File: src/rtl/tank_game_pkg.sv
// Shared types and geometry for the tank game datapath.
// Latency: n/a (types, constants and a combinational helper only).
// Backpressure: n/a.
package tank_game_pkg;

  // Damage controller states.
  typedef enum logic [1:0] {
    ST_ALIVE  = 2'd0,
    ST_BOOM   = 2'd1,
    ST_INVULN = 2'd2,
    ST_OVER   = 2'd3
  } dmg_state_t;

  // Sprite sizes in pixels.
  localparam int TANK_SIZE   = 32;
  localparam int BULLET_SIZE = 4;

  // Playfield limits in pixels.
  localparam int X_LEFT   = 32;
  localparam int X_RIGHT  = 608;
  localparam int Y_TOP    = 32;
  localparam int Y_BOTTOM = 448;

  // One-axis overlap of a bullet span [pb, pb+3] against a tank span
  // [pt, pt+31]. Evaluated in 11 bits so pt+32 cannot wrap at 1023.
  function automatic logic span_overlap(input logic [9:0] pb, input logic [9:0] pt);
    logic [10:0] b;
    logic [10:0] t;
    b = {1'b0, pb};
    t = {1'b0, pt};
    return (b < t + 11'(TANK_SIZE)) && (b + 11'(BULLET_SIZE - 1) >= t);
  endfunction

endpackage

File: src/rtl/tank_damage_ctrl_box_overlap.sv
// Combinational 4x4 bullet box vs 32x32 tank box overlap detector.
// Latency: 0 cycles (pure combinational).
// Backpressure: none.
// Ports: xb_i/yb_i bullet top-left, xt_i/yt_i tank top-left, ovl_o overlap flag.
module box_overlap
  import tank_game_pkg::*;
(
  input  logic [9:0] xb_i,
  input  logic [9:0] yb_i,
  input  logic [9:0] xt_i,
  input  logic [9:0] yt_i,
  output logic       ovl_o
);

  assign ovl_o = span_overlap(xb_i, xt_i) && span_overlap(yb_i, yt_i);

endmodule

File: src/rtl/tank_damage_ctrl.sv
// Player tank damage, respawn/invulnerability sequencing, lives and kill score.
// Latency: all outputs registered; a detection on tick cycle T shows at T+1.
// Backpressure: none; state only advances on refresh_tick, other cycles hold.
// Ports: clk_50MHz/reset (async, active-high), refresh_tick frame strobe,
//   x_tank/y_tank tank corner, x/y_enemy_bullet packed bullet corners,
//   enemy_detroyed kill levels; hit per-bullet strike, tank_detroyed/tank_boom
//   explosion, tank_respawn 1-cycle pulse, tank_invuln, lives, score, game_over.
module tank_damage_ctrl
  import tank_game_pkg::*;
#(
  parameter int NUM_ENEMY     = 2,
  parameter int LIVES         = 3,
  parameter int BOOM_FRAMES   = 8,
  parameter int INVULN_FRAMES = 64
) (
  input  logic                    clk_50MHz,
  input  logic                    reset,
  input  logic                    refresh_tick,
  input  logic [9:0]              x_tank,
  input  logic [9:0]              y_tank,
  input  logic [NUM_ENEMY*10-1:0] x_enemy_bullet,
  input  logic [NUM_ENEMY*10-1:0] y_enemy_bullet,
  input  logic [NUM_ENEMY-1:0]    enemy_detroyed,
  output logic [NUM_ENEMY-1:0]    hit,
  output logic                    tank_detroyed,
  output logic                    tank_boom,
  output logic                    tank_respawn,
  output logic                    tank_invuln,
  output logic [2:0]              lives,
  output logic [7:0]              score,
  output logic                    game_over
);

  localparam int CNT_MAX = (BOOM_FRAMES > INVULN_FRAMES) ? BOOM_FRAMES : INVULN_FRAMES;
  localparam int CNT_W   = $clog2(CNT_MAX + 1);

  // ---------------------------------------------------------------------------
  // Per-bullet overlap detection
  // ---------------------------------------------------------------------------
  logic [NUM_ENEMY-1:0] ovl;

  for (genvar gi = 0; gi < NUM_ENEMY; gi++) begin : g_ovl
    box_overlap u_box_overlap (
      .xb_i  (x_enemy_bullet[gi*10 +: 10]),
      .yb_i  (y_enemy_bullet[gi*10 +: 10]),
      .xt_i  (x_tank),
      .yt_i  (y_tank),
      .ovl_o (ovl[gi])
    );
  end

  // ---------------------------------------------------------------------------
  // FSM state and datapath registers
  // ---------------------------------------------------------------------------
  dmg_state_t           state_q,   state_d;
  logic [CNT_W-1:0]     cnt_q,     cnt_d;
  logic [2:0]           lives_q,   lives_d;
  logic [NUM_ENEMY-1:0] hit_q,     hit_d;
  logic                 boom_q,    boom_d;
  logic                 invuln_q,  invuln_d;
  logic                 over_q,    over_d;
  logic                 respawn_q, respawn_d;
  logic [NUM_ENEMY-1:0] ed_q,      ed_d;
  logic [7:0]           score_q,   score_d;

  // State register (FSM plus everything it owns).
  always_ff @(posedge clk_50MHz or posedge reset) begin
    if (reset) begin
      state_q   <= ST_ALIVE;
      cnt_q     <= '0;
      lives_q   <= 3'(LIVES);
      hit_q     <= '0;
      boom_q    <= 1'b0;
      invuln_q  <= 1'b0;
      over_q    <= 1'b0;
      respawn_q <= 1'b0;
      ed_q      <= '0;
      score_q   <= '0;
    end else begin
      state_q   <= state_d;
      cnt_q     <= cnt_d;
      lives_q   <= lives_d;
      hit_q     <= hit_d;
      boom_q    <= boom_d;
      invuln_q  <= invuln_d;
      over_q    <= over_d;
      respawn_q <= respawn_d;
      ed_q      <= ed_d;
      score_q   <= score_d;
    end
  end

  // Next-state logic. Nothing moves outside tick cycles. Any tick clears hit
  // unless it is a fresh detection, so a hit vector is visible from the
  // detection tick up to and including the following tick cycle, which is
  // where the enemy bullet logic samples it.
  always_comb begin
    state_d = state_q;
    cnt_d   = cnt_q;
    lives_d = lives_q;
    hit_d   = hit_q;
    if (refresh_tick) begin
      hit_d = '0;
      unique case (state_q)
        ST_ALIVE: begin
          if (|ovl) begin
            hit_d   = ovl;
            // One life per frame no matter how many bullets landed.
            lives_d = lives_q - 3'd1;
            cnt_d   = '0;
            state_d = ST_BOOM;
          end
        end
        ST_BOOM: begin
          if (cnt_q == CNT_W'(BOOM_FRAMES - 1)) begin
            cnt_d   = '0;
            state_d = (lives_q == 3'd0) ? ST_OVER : ST_INVULN;
          end else begin
            cnt_d = cnt_q + CNT_W'(1);
          end
        end
        ST_INVULN: begin
          // Overlaps on the final invulnerable tick are deliberately dropped.
          if (cnt_q == CNT_W'(INVULN_FRAMES - 1)) begin
            cnt_d   = '0;
            state_d = ST_ALIVE;
          end else begin
            cnt_d = cnt_q + CNT_W'(1);
          end
        end
        ST_OVER: begin
          state_d = ST_OVER;
        end
        default: begin
          state_d = ST_ALIVE;
        end
      endcase
    end
  end

  // Output logic: computed from the upcoming state so the registered outputs
  // line up with state_q. The respawn pulse marks the BOOM->INVULN transition,
  // which only exists on a tick cycle, so it lasts exactly one clock.
  always_comb begin
    boom_d    = (state_d == ST_BOOM) || (state_d == ST_OVER);
    invuln_d  = (state_d == ST_INVULN);
    over_d    = (state_d == ST_OVER);
    respawn_d = (state_q == ST_BOOM) && (state_d == ST_INVULN);
  end

  // ---------------------------------------------------------------------------
  // Kill score: rising edges of enemy_detroyed sampled on ticks, saturating.
  // ---------------------------------------------------------------------------
  logic [NUM_ENEMY-1:0] rise;
  logic [8:0]           pop;
  logic [8:0]           sum;

  always_comb begin
    rise = enemy_detroyed & ~ed_q;
    pop  = '0;
    for (int i = 0; i < NUM_ENEMY; i++) begin
      pop = pop + 9'(rise[i]);
    end
    sum     = {1'b0, score_q} + pop;
    ed_d    = ed_q;
    score_d = score_q;
    if (refresh_tick) begin
      ed_d = enemy_detroyed;
      if (state_q != ST_OVER) begin
        score_d = (sum > 9'd255) ? 8'hFF : sum[7:0];
      end
    end
  end

  // ---------------------------------------------------------------------------
  // Output mapping
  // ---------------------------------------------------------------------------
  assign hit           = hit_q;
  assign tank_detroyed = boom_q;
  assign tank_boom     = boom_q;
  assign tank_respawn  = respawn_q;
  assign tank_invuln   = invuln_q;
  assign lives         = lives_q;
  assign score         = score_q;
  assign game_over     = over_q;

endmodule

File: config.mk
export PLATFORM = asap7
export DESIGN_NAME = tank_damage_ctrl
export DESIGN_NICKNAME = d
export VERILOG_FILES = /design/src/rtl/tank_game_pkg.sv /design/src/rtl/tank_damage_ctrl_box_overlap.sv /design/src/rtl/tank_damage_ctrl.sv
export SDC_FILE = /design/constraint.sdc
export NUM_CORES = 1
export LEC_CHECK = 0
export BUFFER_PORTS_ARGS = -buffer_cell BUFx2_ASAP7_75t_R
export CAP_MARGIN = 0
export CORE_AREA = 1 1 11.7 11.9
export CORNER = WC
export DETAILED_ROUTE_END_ITERATION = 6
export DIE_AREA = 0 0 12.7 12.9
export GPL_ROUTABILITY_DRIVEN = 0
export PLACE_DENSITY = 0.81
export SKIP_CTS_REPAIR_TIMING = 1
export SYNTH_ARGS = -nofsm -noshare
export SYNTH_HDL_FRONTEND = slang
export SYNTH_SLANG_ARGS = --single-unit
File: constraint.sdc
# times in ps, capacitances in fF
create_clock -name clk_50MHz -period 580 [get_ports clk_50MHz]
set_input_delay 58 -clock clk_50MHz [delete_from_list [all_inputs] [get_ports clk_50MHz]]
set_output_delay 58 -clock clk_50MHz [all_outputs]
set_load 5 [all_outputs]
## Yosys cells after proc, flatten, opt, wreduce, memory -nomap -nowiden

Index checks and enable logic that the tools add are counted.

- Register bits after elaboration: 28
- Bits in latches: 0
- Bits in writable memories: 0
- Bits in read-only memories: 0
- Bits of input ports: 65
- Logic and storage cells: 69
- Memories: 0

- Add/sub/neg operators: 10
- Multiply operators: 0
- Div/mod/pow operators: 0
- Order comparisons: 9
- Equality and inequality tests: 10
- Shifts and indexed selects: 0
- Multiplexer cells: 13
- Bitwise operators: 2
- Reductions and logical operators: 15

Operators by type and width:

| kind | count |
|---|---|
| adder 10 x 2 -> 11 bit, second input constant | 4 |
| >= comparator 11 x 10 -> 1 bit | 4 |
| less-than comparator 10 x 11 -> 1 bit | 4 |
| adder 10 x 6 -> 11 bit, second input constant | 2 |
| two-way mux 7 bit | 3 |
| one-hot mux 7 bit (3 select lines) | 1 |
| two-way mux 2 bit | 6 |
| adder 8 x 2 -> 9 bit | 1 |
| > comparator 9 x 8 -> 1 bit, second input constant | 1 |
| == test 2 bit, second input constant | 4 |
| two-way mux 8 bit | 1 |
| one-hot mux 2 bit (4 select lines) | 1 |
| adder 7 x 1 -> 7 bit, second input constant | 1 |
| == test 7 x 3 -> 1 bit, second input constant | 1 |
| == test 7 x 6 -> 1 bit, second input constant | 1 |
| logical AND 1 bit | 7 |
| AND reduction 3 bit | 2 |
| == test 2 x 1 -> 1 bit, second input constant | 2 |
| != test 2 bit, second input constant | 2 |
| logical NOT 3 bit | 1 |
| nonzero test 3 bit | 1 |
| subtractor 3 x 1 -> 3 bit, second input constant | 1 |
| adder 1 x 1 -> 2 bit | 1 |
| bitwise AND 2 bit | 1 |
| 6 further kinds | 6 |

## Logic depth before layout (Yosys ltp)

Gate-level depths: netlist of the first run.

- Word-level depth: 10
- Mapped depth: 13

## Modules after synthesis

Synthesis of the first run repeated with hierarchy kept, for this count alone.

- Cells, all modules: 552
- Area total of the unflattened synthesis: 64.648 um2

Modules (own cells, without submodules):

| module | instances | cells each | area each (um2) |
|---|---|---|---|
| box_overlap | 2 | 201 | 21.476 |
| tank_damage_ctrl | 1 | 150 | 21.695 |

## Least setup slack after synthesis of the first run

Ideal clock, no wire load.

- Path type: in2reg
- Start point: input port y_enemy_bullet[18]
- End point: register cnt_q[2]
- Setup time: 10.9 ps
- Arrival time: 629.8 ps
- Path slack: -60.7 ps
- Stages: 13
- Buffers on the path: 2
- Cell sequence: BUFx2 > XOR2x2 > OR3x1 > OR4x1 > AND4x1 > OR3x1 > OA22x2 > AO211x2 > OA211x2 > OA31x2 > AO221x1 > AO32x1 > BUFx3

- Longest elaborated chain between the ends: 7

RTL lines:

| what | line | source |
|---|---|---|
| start, declared | tank_damage_ctrl.sv:22 | `input logic [NUM_ENEMY*10-1:0] y_enemy_bullet,` |
| adder 10 x 2 -> 11 bit | tank_game_pkg.sv:31 | `return (b < t + 11'(TANK_SIZE)) && (b + 11'(BULLET_SIZE - 1) >= t);` |
| >= comparator 11 x 10 -> 1 bit | tank_game_pkg.sv:31 |  |
| logical AND 1 bit * | tank_game_pkg.sv:31 |  |
| logical AND 1 bit * | tank_damage_ctrl_box_overlap.sv:15 | `assign ovl_o = span_overlap(xb_i, xt_i) && span_overlap(yb_i, yt_i);` |
| OR reduction 2 bit * | tank_damage_ctrl.sv:106 | `if (\|ovl) begin` |
| != test 2 bit (no line) * | n/a |  |
| AND reduction 3 bit (no line) * | n/a |  |
| end signal, assigned | tank_damage_ctrl.sv:81 | `cnt_q <= cnt_d;` |
| end, declared | tank_damage_ctrl.sv:56 | `logic [CNT_W-1:0] cnt_q, cnt_d;` |

Mark *: on every way between the ends. The rest lies on a longest branch, timed or not.
A chain may end at the register's enable or synchronous reset.

## Worst setup path in the final report of the first run

- Start point: input port y_enemy_bullet[13]
- End point: register lives_q[2] (netlist: lives[2])

- Longest elaborated chain between the ends: 6

RTL lines:

| what | line | source |
|---|---|---|
| adder 10 x 2 -> 11 bit | tank_game_pkg.sv:31 |  |
| >= comparator 11 x 10 -> 1 bit | tank_game_pkg.sv:31 |  |
| logical AND 1 bit * | tank_game_pkg.sv:31 |  |
| logical AND 1 bit * | tank_damage_ctrl_box_overlap.sv:15 |  |
| OR reduction 2 bit * | tank_damage_ctrl.sv:106 |  |
| AND reduction 3 bit (no line) * | n/a |  |
| end signal, assigned | tank_damage_ctrl.sv:71 | `lives_q <= 3'(LIVES);` |
| end signal, assigned | tank_damage_ctrl.sv:82 | `lives_q <= lives_d;` |
| end, declared | tank_damage_ctrl.sv:57 | `logic [2:0] lives_q, lives_d;` |

Marked as above.

==> results of run 1 <==
-- state kept, by name, indices dropped and copies added, names as in the netlist --
signal / count
lives: 3
score: 8
tank_boom: 1
cnt_q: 7
game_over: 1
tank_invuln: 1
state_q: 1
tank_respawn: 1
ed_q: 2
hit: 2
-- cells in the final DEF (no fill, tap or decap), types with 3 or more instances in the layout --
| master | n |
|---|---|
| AOI22x1 | 4 |
| OAI22x1 | 6 |
| AO21x1 | 46 |
| OR3x1 | 21 |
| MAJx2 | 6 |
| XOR2x2 | 5 |
| AO221x1 | 11 |
| XNOR2x2 | 30 |
| OA21x2 | 36 |
| AOI21x1 | 3 |
| AOI211x1 | 4 |
| BUFx2 | 168 |
| DFFASRHQNx1 | 27 |
| NOR2x1 | 13 |
| OR4x1 | 8 |
| AND5x1 | 3 |
| NAND2x1 | 22 |
| OA222x2 | 3 |
| AO22x1 | 11 |
| AO32x1 | 5 |
| AO211x2 | 3 |
| NOR3x1 | 4 |
| AND4x1 | 9 |
| OA211x2 | 16 |
| AND2x2 | 25 |
| FAx1 | 3 |
| BUFx4 | 3 |
| OR2x2 | 18 |
| AND3x1 | 18 |
| OA31x2 | 3 |
| OA22x2 | 9 |
| INVx1 | 67 |
| BUFx6f | 3 |
| OAI21x1 | 15 |
| AO31x2 | 4 |
| TIEHIx1 | 27 |
| BUFx3 | 8 |
-- per-stage QoR --
stage                     hold slack, ps  instance area [um2]  setup WS [ps]  cells
after detailed placement            83.3                 73.5          -92.4    757
after global routing                5.85                 74.5          -9.92    763
after floorplan                     72.8                 59.3          -57.6    516
final                               10.7                 74.5          -1.59    763
after global placement              81.9                 73.5          -82.0    757
after CTS                           8.64                 74.0          -5.54    761
-- how the worst max path moves through the flow --
stage	from	end	slack [ps]
floorplan	y_enemy_bullet[13]	cnt_q[2]$_DFFE_PP0P_	-58
global placement	y_enemy_bullet[13]	lives[2]$_DFFE_PP0P_	-82
detailed placement	y_enemy_bullet[13]	lives[2]$_DFFE_PP0P_	-92
CTS	y_enemy_bullet[13]	lives[2]$_DFFE_PP0P_	-6
global route	y_enemy_bullet[13]	lives[2]$_DFFE_PP0P_	-10
finish	y_enemy_bullet[13]	lives[2]$_DFFE_PP0P_	-2
-- Yosys cell counts (all sizes together) --
| cell | instances |
|---|---|
| BUF | 18 |
| AOI21 | 3 |
| TIEHI | 1 |
| AND2 | 25 |
| OR2 | 19 |
| OA21 | 36 |
| OAI21 | 15 |
| INV | 67 |
| NAND2 | 22 |
| AO211 | 3 |
| AO21 | 46 |
| AOI211 | 4 |
| DFFASRHQN | 27 |
| OR4 | 8 |
| MAJ | 6 |
| XOR2 | 5 |
| OA31 | 3 |
| AND3 | 18 |
| FA | 3 |
| OR3 | 21 |
| NAND3 | 1 |
| AO32 | 5 |
| NOR2 | 13 |
| AO222 | 2 |
| AOI221 | 2 |
| OR5 | 2 |
| OAI22 | 6 |
| AOI22 | 4 |
| AO221 | 13 |
| AND5 | 3 |
| AND4 | 10 |
| OA22 | 9 |
| XNOR2 | 31 |
| OA222 | 3 |
| OA211 | 16 |
| NOR3 | 4 |
| AO31 | 4 |
| OA33 | 1 |
| AO22 | 11 |
-- cell families (layout without fill, tap and decap cells) --
family                   Yosys count  after routing  synth area share, %
adder cells (fa/ha/maj)            9              9                 2.41
other                              1             27               0.0753
AND/OR/NAND/NOR                  146            146                 23.4
buffers and inverters             85            252                 7.33
AO/OA/AOI/OAI                    186            186                 39.2
flip-flops                        27             27                 17.6
XOR/XNOR                          36             36                 9.96
-- power breakdown --
part | switching [mW] | internal, mW | total [mW] | leakage, nW
Sequential | 0.000683 | 0.0318 | 0.0325 | 66.4
Clock | 0.0128 | 0.0130 | 0.0258 | 9.19
Combinational | 0.0350 | 0.0434 | 0.0791 | 735
-- metal layers --
layer | up-vias | wire [um] | track usage [%]
M7 | - | 0 | 0
M6 | 0 | 0 | 0
M5 | 0 | 49 | 2.55
M4 | 51 | 102 | 1.83
M3 | 281 | 702 | 22.1
M2 | 2828 | 420 | 18.1
M1 | 2139 | - | -
-- worst register-to-register path: stages, from the launching register on --
cell and delay (ps):
DFFASRHQNx1 117, OR3x1 68, OR2x2 53, OR3x1 55, OR2x2 48, AO21x1 57
NAND2x1 46, OAI21x1 23, OA21x2 32
-- area by class of cell --
type	count	area, um2	share of cell area, %
Clock buffer	4	0.510	0.685
Inverter	67	2.93	3.93
Multi-Input combinational cell	377	43.6	58.5
Sequential cell	27	10.2	13.7
Tap cell	80	2.33	3.13
Tie cell	27	1.18	1.58
Timing Repair Buffer	181	13.8	18.5
==> reports/results.tsv, run 1 <==
stage	metric	value	unit
floorplanning	rows	40	
sta	max_clock_freq	1720	MHz
route	routed_wl	1.28	mm
cts	clock-sinks	27	
route	wl_per_cell	1.67	um
route	drtIter0Drc	141	
cts	root_buffer	BUFx4	
synth	ys_ff_latch	27	
power_and_ir_drop	p_leak	811	nW
cts	htreeDepth	1	
floorplanning	die_area	164	um2
sta	worst_slack	-1.59	ps
worst_setup_path	path_class	input port to flop	
outcome	status	finished with violations	
worst_setup_path	slowest_delay	59	ps
worst_setup_path	crit_top_cell	OA211x2	
finish	postLayoutCoreUtil	64.9	%
grt	grt_max_degree	17	
power_and_ir_drop	powerDensity	1840	nW/um2
finish	diodes	0	
cts	cts_tree	built	
run	cap_violations	0	
synth	ys_seq_area_share	17.6	%
route	ant_nets	0	
worst_setup_path	required	635	ps
grt	grt_first_pass_wirelength	2.12	mm
sta	rsz0062_at_grt	true	
worst_setup_path	path_buf_inv	1	
synth	ys_types	44	
worst_setup_path	cp.arrival	636	ps
route	via_per_inst	6.94	
outcome	violations	setup timing	
synth	synth_cells	490	
route	vias	5299	
hold_path	min_to	ed_q[1]$_DFFE_PP0P_	
cts	clk_path_buf_depth	2	
sta	maxSlewViolCount	0	
worst_setup_path	reg2reg_depth	8	
worst_setup_path	path_cells	BUFx4f, OA211x2, XNOR2x1, OR2x2, AO32x1, OA21x2, OR4x1, AO211x2, OA211x2, OA31x2, OR3x1, XNOR2x2	
synth	synthTopCellsByArea	DFFASRHQNx1 18%, XNOR2x2 8.3%, AO21x1 6.9%, OA21x2 6.3%, INVx1 5.0%	
floorplanning	initial_core_util	50.6	%
finish	nets	752	
worst_setup_path	critical_path.top_delay_family	compound AO/OA/AOI/OAI gates	
floorplanning	io_pins	83	
synth	yosys.area.top_type	DFFASRHQNx1	
finish	area_delta_synth_final	28.2	%
route	drt_pass1_iterations	4	
floorplanning	die-width	12.7	um
grt	grt_util_all_layers	9.29	%
sta	setup_viol	1	
cts	numCtsBuffers	3	
floorplanning	coreArea	115	um2
placement	numPortBuffers	82	
power_and_ir_drop	total_power	137	uW
hold_path	hp-class	input port to flop	
sta	final.setup.tns	-1.59	ps
sta	worstMarginPinSlew	228	ps
hold_path	whs_path_depth	2	
route	detail_route.drc_violations	0	
worst_setup_path	cp_slowest_cell	OR4x1	
worst_setup_path	worst-path-stages	12	
finish	fillCellCount	658	
worst_setup_path	timing.rr.start	cnt_q[1]$_DFFE_PP0P_	
sta	finClkSkew	6.70	ps
synth	syn_avg_cell_area	0.119	um2
sta	slew-limit-headroom	28.9	%
grt	grt_pass1_vias	5188	
worst_setup_path	end_kind	flop	
placement	post-dp-hpwl	1.10	mm
cts	clock_latency	80	ps
cts	clkSlewWorstSetupHoldPaths	39	ps
grt	overflow	0	
worst_setup_path	worstReg2RegEnd	cnt_q[4]$_DFFE_PP0P_	
synth	yosysWarnings	1	
sta	post-route-period-util	100	%
floorplanning	die_h	12.9	um
worst_setup_path	rrSetupSlack	84	ps
finish	drive_gt1_share	51.2	%
synth	netlist_area	58.1	um2
synth	synth_top_area_share	17.6	%
power_and_ir_drop	ir_drop	1690	uV
sta	min_period	582	ps
sta	hold_violations	0	
hold_path	hold_start	enemy_detroyed[1]	
worst_setup_path	path_max_fanout	7	
worst_setup_path	critPathLaunchType	input port	
Note: power is estimated with default switching activity, not from simulation.
==> inputs of run 2 (changes only) <==
--- a/config.mk
+++ b/config.mk
@@ -5,13 +5,15 @@
 export SDC_FILE = /design/constraint.sdc
 export NUM_CORES = 1
 export LEC_CHECK = 0
+export ABC_AREA = 1
 export BUFFER_PORTS_ARGS = -buffer_cell BUFx2_ASAP7_75t_R
 export CAP_MARGIN = 0
-export CORE_AREA = 1 1 11.7 11.9
+export CORE_AREA = 1 1 12.2 12.4
 export CORNER = WC
 export DETAILED_ROUTE_END_ITERATION = 6
-export DIE_AREA = 0 0 12.7 12.9
+export DIE_AREA = 0 0 13.2 13.4
 export GPL_ROUTABILITY_DRIVEN = 0
+export GPL_TIMING_DRIVEN = 0
 export PLACE_DENSITY = 0.81
 export SKIP_CTS_REPAIR_TIMING = 1
 export SYNTH_ARGS = -nofsm -noshare
==> reports/results.tsv, run 2 <==
stage	metric	value	unit	change
outcome	status	completed		was finished with violations
cts	clk_path_buf_depth	2		unchanged
cts	clock-sinks	27		unchanged
power_and_ir_drop	powerDensity	3800	nW/um2	was 1840 nW/um2
route	m2_length	428	um	was 420 um
grt	overflow	0		unchanged
finish	stdcell_count	769		was 763
floorplanning	initial_core_util	52.2	%	was 50.6%
floorplanning	coreArea	123	um2	was 115 um2
worst_setup_path	required	631	ps	was 635 ps
run	cap_violations	0		unchanged
power_and_ir_drop	switching_share	47.9	%	was 35.2%
sta	rsz0062_at_grt	false		was true
hold_path	whs_path_depth	2		unchanged
route	ant_nets	0		unchanged
worst_setup_path	critPathLaunchType	input port		unchanged
finish	largest_reg_flops	8		unchanged
floorplanning	die_area	177	um2	was 164 um2
synth	ys_ff_latch	27		unchanged
cts	htreeDepth	1		unchanged
synth	synth_top_area_share	15.9	%	was 17.6%
synth	ys_types	38		was 44
placement	place_area	73.7	um2	was 73.5 um2
route	drt_pass1_iterations	4		unchanged
worst_setup_path	path_class	input port to flop		unchanged
sta	slew-limit-headroom	56.0	%	was 28.9%
sta	setup_viol	0		was 1
sta	max_clock_freq	1790	MHz	was 1720 MHz
synth	ys.flop_type	DFFASRHQNx1		unchanged
synth	synthTopCellsByArea	DFFASRHQNx1 16%, NAND2x1 12%, OAI21x1 10%, AOI21x1 8.7%, NOR2x1 8.3%		was DFFASRHQNx1 18%, XNOR2x2 8.3%, AO21x1 6.9%, OA21x2 6.3%, INVx1 5.0%
route	drtIter0Drc	58		was 141
route	detail_route.drc_violations	0		unchanged
placement	post-place-ws	-67.0	ps	was -92.4 ps
placement	post-dp-hpwl	1.02	mm	was 1.10 mm
power_and_ir_drop	p_switching	135	uW	was 48.4 uW
worst_setup_path	end_kind	flop		unchanged
floorplanning	die-width	13.2	um	was 12.7 um
cts	numCtsBuffers	3		unchanged
finish	final_area	74.1	um2	was 74.5 um2
finish	final_cell_mix	108 x INVx1, 85 x NAND2x1, 83 x BUFx2		was 168 x BUFx2, 67 x INVx1, 46 x AO21x1
floorplanning	io_pins	83		unchanged
sta	min_period	559	ps	was 582 ps
route	top_layer	M5		unchanged
route	wl_per_cell	1.50	um	was 1.67 um
grt	grt_util_all_layers	8.21	%	was 9.29%
route	routed_wl	1.15	mm	was 1.28 mm
sta	worstMarginPinSlew	141	ps	was 228 ps
grt	grt_first_pass_wirelength	2.01	mm	was 2.12 mm
sta	hold_violations	0		unchanged
synth	yosysMostFrequentCell	INVx1		unchanged
hold_path	hp-class	input port to flop		unchanged
synth	synth_xor_area_share	6.51	%	was 9.96%
grt	grt_max_degree	15		was 17
cts	cts_tree	built		unchanged
synth	synth_simple_gate_area_share	35.4	%	was 23.4%
placement	dp_cells	764		was 757
worst_setup_path	path_max_fanout	10		was 7
placement	numPortBuffers	70		was 82
synth	yosysWarnings	1		unchanged
floorplanning	rows	41		was 40
cts	clock_latency	79	ps	was 80 ps
power_and_ir_drop	comb_power_share	68.6	%	was 57.6%
route	wl_m3	579	um	was 702 um
synth	syn_avg_cell_area	0.110	um2	was 0.119 um2
synth	yosys.area.top_type	DFFASRHQNx1		unchanged
power_and_ir_drop	p_leak	685	nW	was 811 nW
cts	root_buffer	BUFx4		unchanged
cts	clkSlewWorstSetupHoldPaths	39	ps	about the same
finish	drive_gt1_share	25.6	%	was 51.2%
finish	final_common_cell	INVx1		was BUFx2
finish	postLayoutCoreUtil	60.2	%	was 64.9%
sta	maxSlewViolCount	0		unchanged
route	via_per_inst	6.41		was 6.94
sta	finClkSkew	5.68	ps	was 6.70 ps
power_and_ir_drop	power.internal	146	uW	was 88.2 uW
sta	post-route-period-util	96.4	%	was 100%
worst_setup_path	reg2reg_depth	8		unchanged
power_and_ir_drop	pwr-share-seq	23.9	%	was 23.7%
synth	async_flop_share	100	%	unchanged
synth	netlist_area	64.3	um2	was 58.1 um2
finish	area_delta_synth_final	15.3	%	was 28.2%
route	vias	4927		was 5299
synth	synth_comb_area_leader	simple AND/OR/NAND/NOR gates		was compound AO/OA/AOI/OAI gates
worst_setup_path	cp.arrival	610	ps	was 636 ps
power_and_ir_drop	total_power	281	uW	was 137 uW
synth	synth-compound-area-share	29.8	%	was 39.2%
synth	synth_common_cells	109 x INVx1, 88 x NAND2x1, 61 x NOR2x1		was 67 x INVx1, 46 x AO21x1, 36 x OA21x2
sta	final.setup.tns	0	ps	was -1.59 ps
finish	diodes	0		unchanged
power_and_ir_drop	ir_drop	3860	uV	was 1690 uV
sta	hold_slack	6.74	ps	was 10.7 ps
route	m4WireLength	79	um	was 102 um
power_and_ir_drop	clkPwrFrac	7.5	%	was 18.7%
synth	ys_seq_area_share	15.9	%	was 17.6%
worst_setup_path	rrSetupSlack	66	ps	was 84 ps
finish	nets	756		was 752
floorplanning	die_h	13.4	um	was 12.9 um
grt	grt_pass1_vias	5028		was 5188
synth	synth_cells	585		was 490
sta	worst_slack	21.2	ps	was -1.59 ps
synth	synth_adder_area_share	1.97	%	was 2.41%
==> run 2: cell types whose count changed after synthesis, moves of 17 or more <==
cell,previous run,this run
NOR2x1,13,61
NAND2x1,22,88
OAI21x1,15,56
NAND3x1,1,20
INVx1,67,109
AO21x1,46,20
OR2x2,18,1
XNOR2x2,30,2
OA21x2,36,8
XOR2x2,5,23
AOI21x1,3,48
==> run 2: path summary, 6_finish.rpt <==
check,startpoint,to
setup reg to reg,tank_boom$_DFF_PP0_,score[2]$_DFFE_PP0P_
hold / removal,enemy_detroyed[1],ed_q[1]$_DFFE_PP0P_
hold reg to reg,ed_q[0]$_DFFE_PP0P_,ed_q[0]$_DFFE_PP0P_
setup / recovery,y_enemy_bullet[1],cnt_q[3]$_DFFE_PP0P_
max in group asynchronous,reset,cnt_q[1]$_DFFE_PP0P_
min in group asynchronous,reset,tank_respawn$_DFF_PP0_
==> run 2: routing by layer <==
layer | track usage (%) | vias to the layer above
M4 | 1.47 | 54
M6 | 0 | 0
M1 | - | 2050
M5 | 3.07 | 0
M2 | 17.9 | 2602
M3 | 17.5 | 221
M7 | 0 | -
==> run 2: cell families (layout without fill, tap and decap cells) <==
group,after synthesis,count (layout)
compound gates,164,164
xor+xnor,26,26
fa+ha+maj,8,8
buf+inv,132,208
flops,27,27
other cells,1,27
simple gates,227,227
==> run 2: area by class of cell <==
type / count / area [um2]
Sequential cell: 27 / 10.2
Tie cell: 27 / 1.18
Inverter: 111 / 4.90
Buffer: 21 / 2.20
Clock buffer: 4 / 0.379
Fill cell: 655 / 49.0
Multi-Input combinational cell: 425 / 47.5
Tap cell: 82 / 2.39
Timing Repair Buffer: 72 / 5.32
==> run 2: power groups by stage <==
| stage | Clock, mW | Sequential, mW | Combinational [mW] |
|---|---|---|---|
| finish | 0.0211 | 0.0673 | 0.193 |
| global route | 0.0224 | 0.0685 | 0.203 |
| CTS | 0.0211 | 0.0674 | 0.194 |
| detailed placement | 0 | 0.0684 | 0.193 |
| global placement | 0 | 0.0682 | 0.189 |
| floorplan | 0 | 0.0670 | 0.160 |
==> run 2: worst max-delay path, cell delays in order <==
cell     delay [ps]
BUFx2            35
NOR2x2           33
NOR2x1           38
NAND3x1          40
NOR2x1           33
FAx1             77
AOI21x1          31
OAI21x1          22
NOR2x1           29
AOI21x1          24
NOR3x1           38
OAI21x1          57
BUFx6f           57
NAND2x2          18
OAI21x1          13
==> inputs of run 3 (changes only) <==
--- a/config.mk
+++ b/config.mk
@@ -14,7 +14,7 @@
 export DIE_AREA = 0 0 13.2 13.4
 export GPL_ROUTABILITY_DRIVEN = 0
 export GPL_TIMING_DRIVEN = 0
-export PLACE_DENSITY = 0.81
+export PLACE_DENSITY = 0.82
 export SKIP_CTS_REPAIR_TIMING = 1
 export SYNTH_ARGS = -nofsm -noshare
 export SYNTH_HDL_FRONTEND = slang
==> reports/results.tsv, run 3 (synthesized netlist as in run 2, its figures left out) <==
stage	metric	value	unit	change
placement	dp_cells	764		unchanged
sta	max_clock_freq	1790	MHz	about the same
grt	overflow	0		unchanged
finish	postLayoutCoreUtil	60.3	%	was 60.2%
sta	post-route-period-util	96.2	%	was 96.4%
cts	clkSlewWorstSetupHoldPaths	43	ps	was 39 ps
finish	area_delta_synth_final	15.5	%	was 15.3%
placement	numPortBuffers	70		unchanged
sta	worstMarginPinSlew	139	ps	was 141 ps
route	routed_wl	1.14	mm	was 1.15 mm
sta	finClkSkew	5.29	ps	was 5.68 ps
route	via_per_inst	6.45		was 6.41
sta	slew-limit-headroom	56.6	%	was 56.0%
worst_setup_path	required	630	ps	was 631 ps
power_and_ir_drop	p_leak	688	nW	was 685 nW
worst_setup_path	end_kind	flop		unchanged
sta	hold_violations	0		unchanged
route	drt_pass1_iterations	2		was 4
route	wl_m3	581	um	was 579 um
finish	stdcell_count	769		unchanged
floorplanning	die_h	13.4	um	unchanged
floorplanning	die_area	177	um2	unchanged
grt	grt_max_degree	21		was 15
route	ant_nets	0		unchanged
hold_path	hp-class	input port to flop		unchanged
sta	min_period	558	ps	was 559 ps
route	m4WireLength	75	um	was 79 um
finish	diodes	0		unchanged
floorplanning	io_pins	83		unchanged
worst_setup_path	path_max_fanout	10		unchanged
worst_setup_path	critPathLaunchType	input port		unchanged
power_and_ir_drop	powerDensity	3780	nW/um2	was 3800 nW/um2
finish	final_common_cell	INVx1		unchanged
cts	cts_tree	built		unchanged
cts	clock-sinks	27		unchanged
floorplanning	die-width	13.2	um	unchanged
grt	grt_first_pass_wirelength	1.97	mm	was 2.01 mm
route	m2_length	422	um	was 428 um
run	cap_violations	0		unchanged
sta	rsz0062_at_grt	false		unchanged
route	vias	4960		was 4927
grt	grt_util_all_layers	7.95	%	was 8.21%
route	detail_route.drc_violations	0		unchanged
finish	drive_gt1_share	25.6	%	unchanged
finish	nets	756		unchanged
floorplanning	initial_core_util	52.2	%	unchanged
grt	grt_pass1_vias	4926		was 5028
worst_setup_path	cp.arrival	608	ps	was 610 ps
cts	clock_latency	79	ps	about the same
cts	clk_path_buf_depth	2		unchanged
cts	root_buffer	BUFx4		unchanged
floorplanning	rows	41		unchanged
power_and_ir_drop	ir_drop	3620	uV	was 3860 uV
cts	htreeDepth	1		unchanged
finish	final_cell_mix	108 x INVx1, 85 x NAND2x1, 82 x BUFx2		was 108 x INVx1, 85 x NAND2x1, 83 x BUFx2
finish	largest_reg_flops	8		unchanged
sta	maxSlewViolCount	0		unchanged
placement	post-dp-hpwl	1.02	mm	about the same
floorplanning	coreArea	123	um2	unchanged
outcome	status	completed		unchanged
cts	numCtsBuffers	3		unchanged
route	wl_per_cell	1.48	um	was 1.50 um
worst_setup_path	path_class	input port to flop		unchanged
sta	setup_viol	0		unchanged
route	drtIter0Drc	36		was 58
==> run 3: cell count changes in the layout (fill, tap and decap cells not counted) <==
cell,delta
BUFx2,-1
INVx4,+1
BUFx12f,+1
BUFx6f,-1
==> run 3: path summary, 6_finish.rpt <==
check                               startpoint              endpoint  slack (ps)  depth (start not counted)
setup / recovery             y_enemy_bullet[1]  cnt_q[2]$_DFFE_PP0P_          22                         15
hold / removal               enemy_detroyed[1]   ed_q[1]$_DFFE_PP0P_           4                          2
setup reg to reg           tank_boom$_DFF_PP0_  score[2]$_DFFE_PP0P_          63                          8
hold reg to reg            ed_q[1]$_DFFE_PP0P_   ed_q[1]$_DFFE_PP0P_         107                          2
max in group asynchronous                reset  lives[1]$_DFFE_PP1P_         479                          4
min in group asynchronous                reset   tank_boom$_DFF_PP0_          12                          3
==> run 3: area by class of cell <==
type                       count  area, um2
timing repair buffer          72       5.44
clock inverter                 1     0.0875
tie                           27       1.18
tap                           82       2.39
inverter                     111       4.90
multi-input combinational    425       47.5
buffer                        21       2.20
fill                         645       48.9
clock buffer                   3      0.306
sequential                    27       10.2
==> run 3: layer usage <==
metal / vias to the layer above / part of all wire (%) / track usage (%)
M2: 2641 / 37 / 17.5
M1: 2050 / - / -
M4: 60 / 6.6 / 1.36
M5: 0 / 4.8 / 2.46
M7: - / 0 / 0
M3: 209 / 51 / 17.1
M6: 0 / 0 / 0
==> run 3: stage by stage <==
stage	power, mW	cell area (um2)	hold WS [ps]	worst slack (ps)	setup TNS [ps]
2_1_floorplan	0.227	66.0	67.9	-2.30	-5.85
3_3_place_gp	0.258	73.5	95.5	-54.9	-644
3_5_place_dp	0.262	73.8	77.5	-64.0	-790
4_1_cts	0.282	74.2	-14.8	24.4	0
5_1_grt	0.293	74.2	0.513	1.51	0
6_report	0.281	74.2	4.12	21.8	0
==> run 3: critical path, stage by stage <==
cell     delay [ps]
BUFx2            35
NOR2x2           33
NOR2x1           39
NAND3x1          40
NOR2x1           33
FAx1             77
AOI21x1          31
OAI21x1          22
NOR2x1           30
AOI21x1          25
NOR3x1           37
OAI21x1          55
BUFx6f           56
NAND2x2          18
OAI21x1          13
==> run 3: power by group <==
group | switching (mW) | total (mW) | internal, mW
combinational | 0.111 | 0.192 | 0.0804
sequential | 0.0103 | 0.0673 | 0.0570
clock | 0.0129 | 0.0209 | 0.00806
total | 0.134 | 0.281 | 0.145
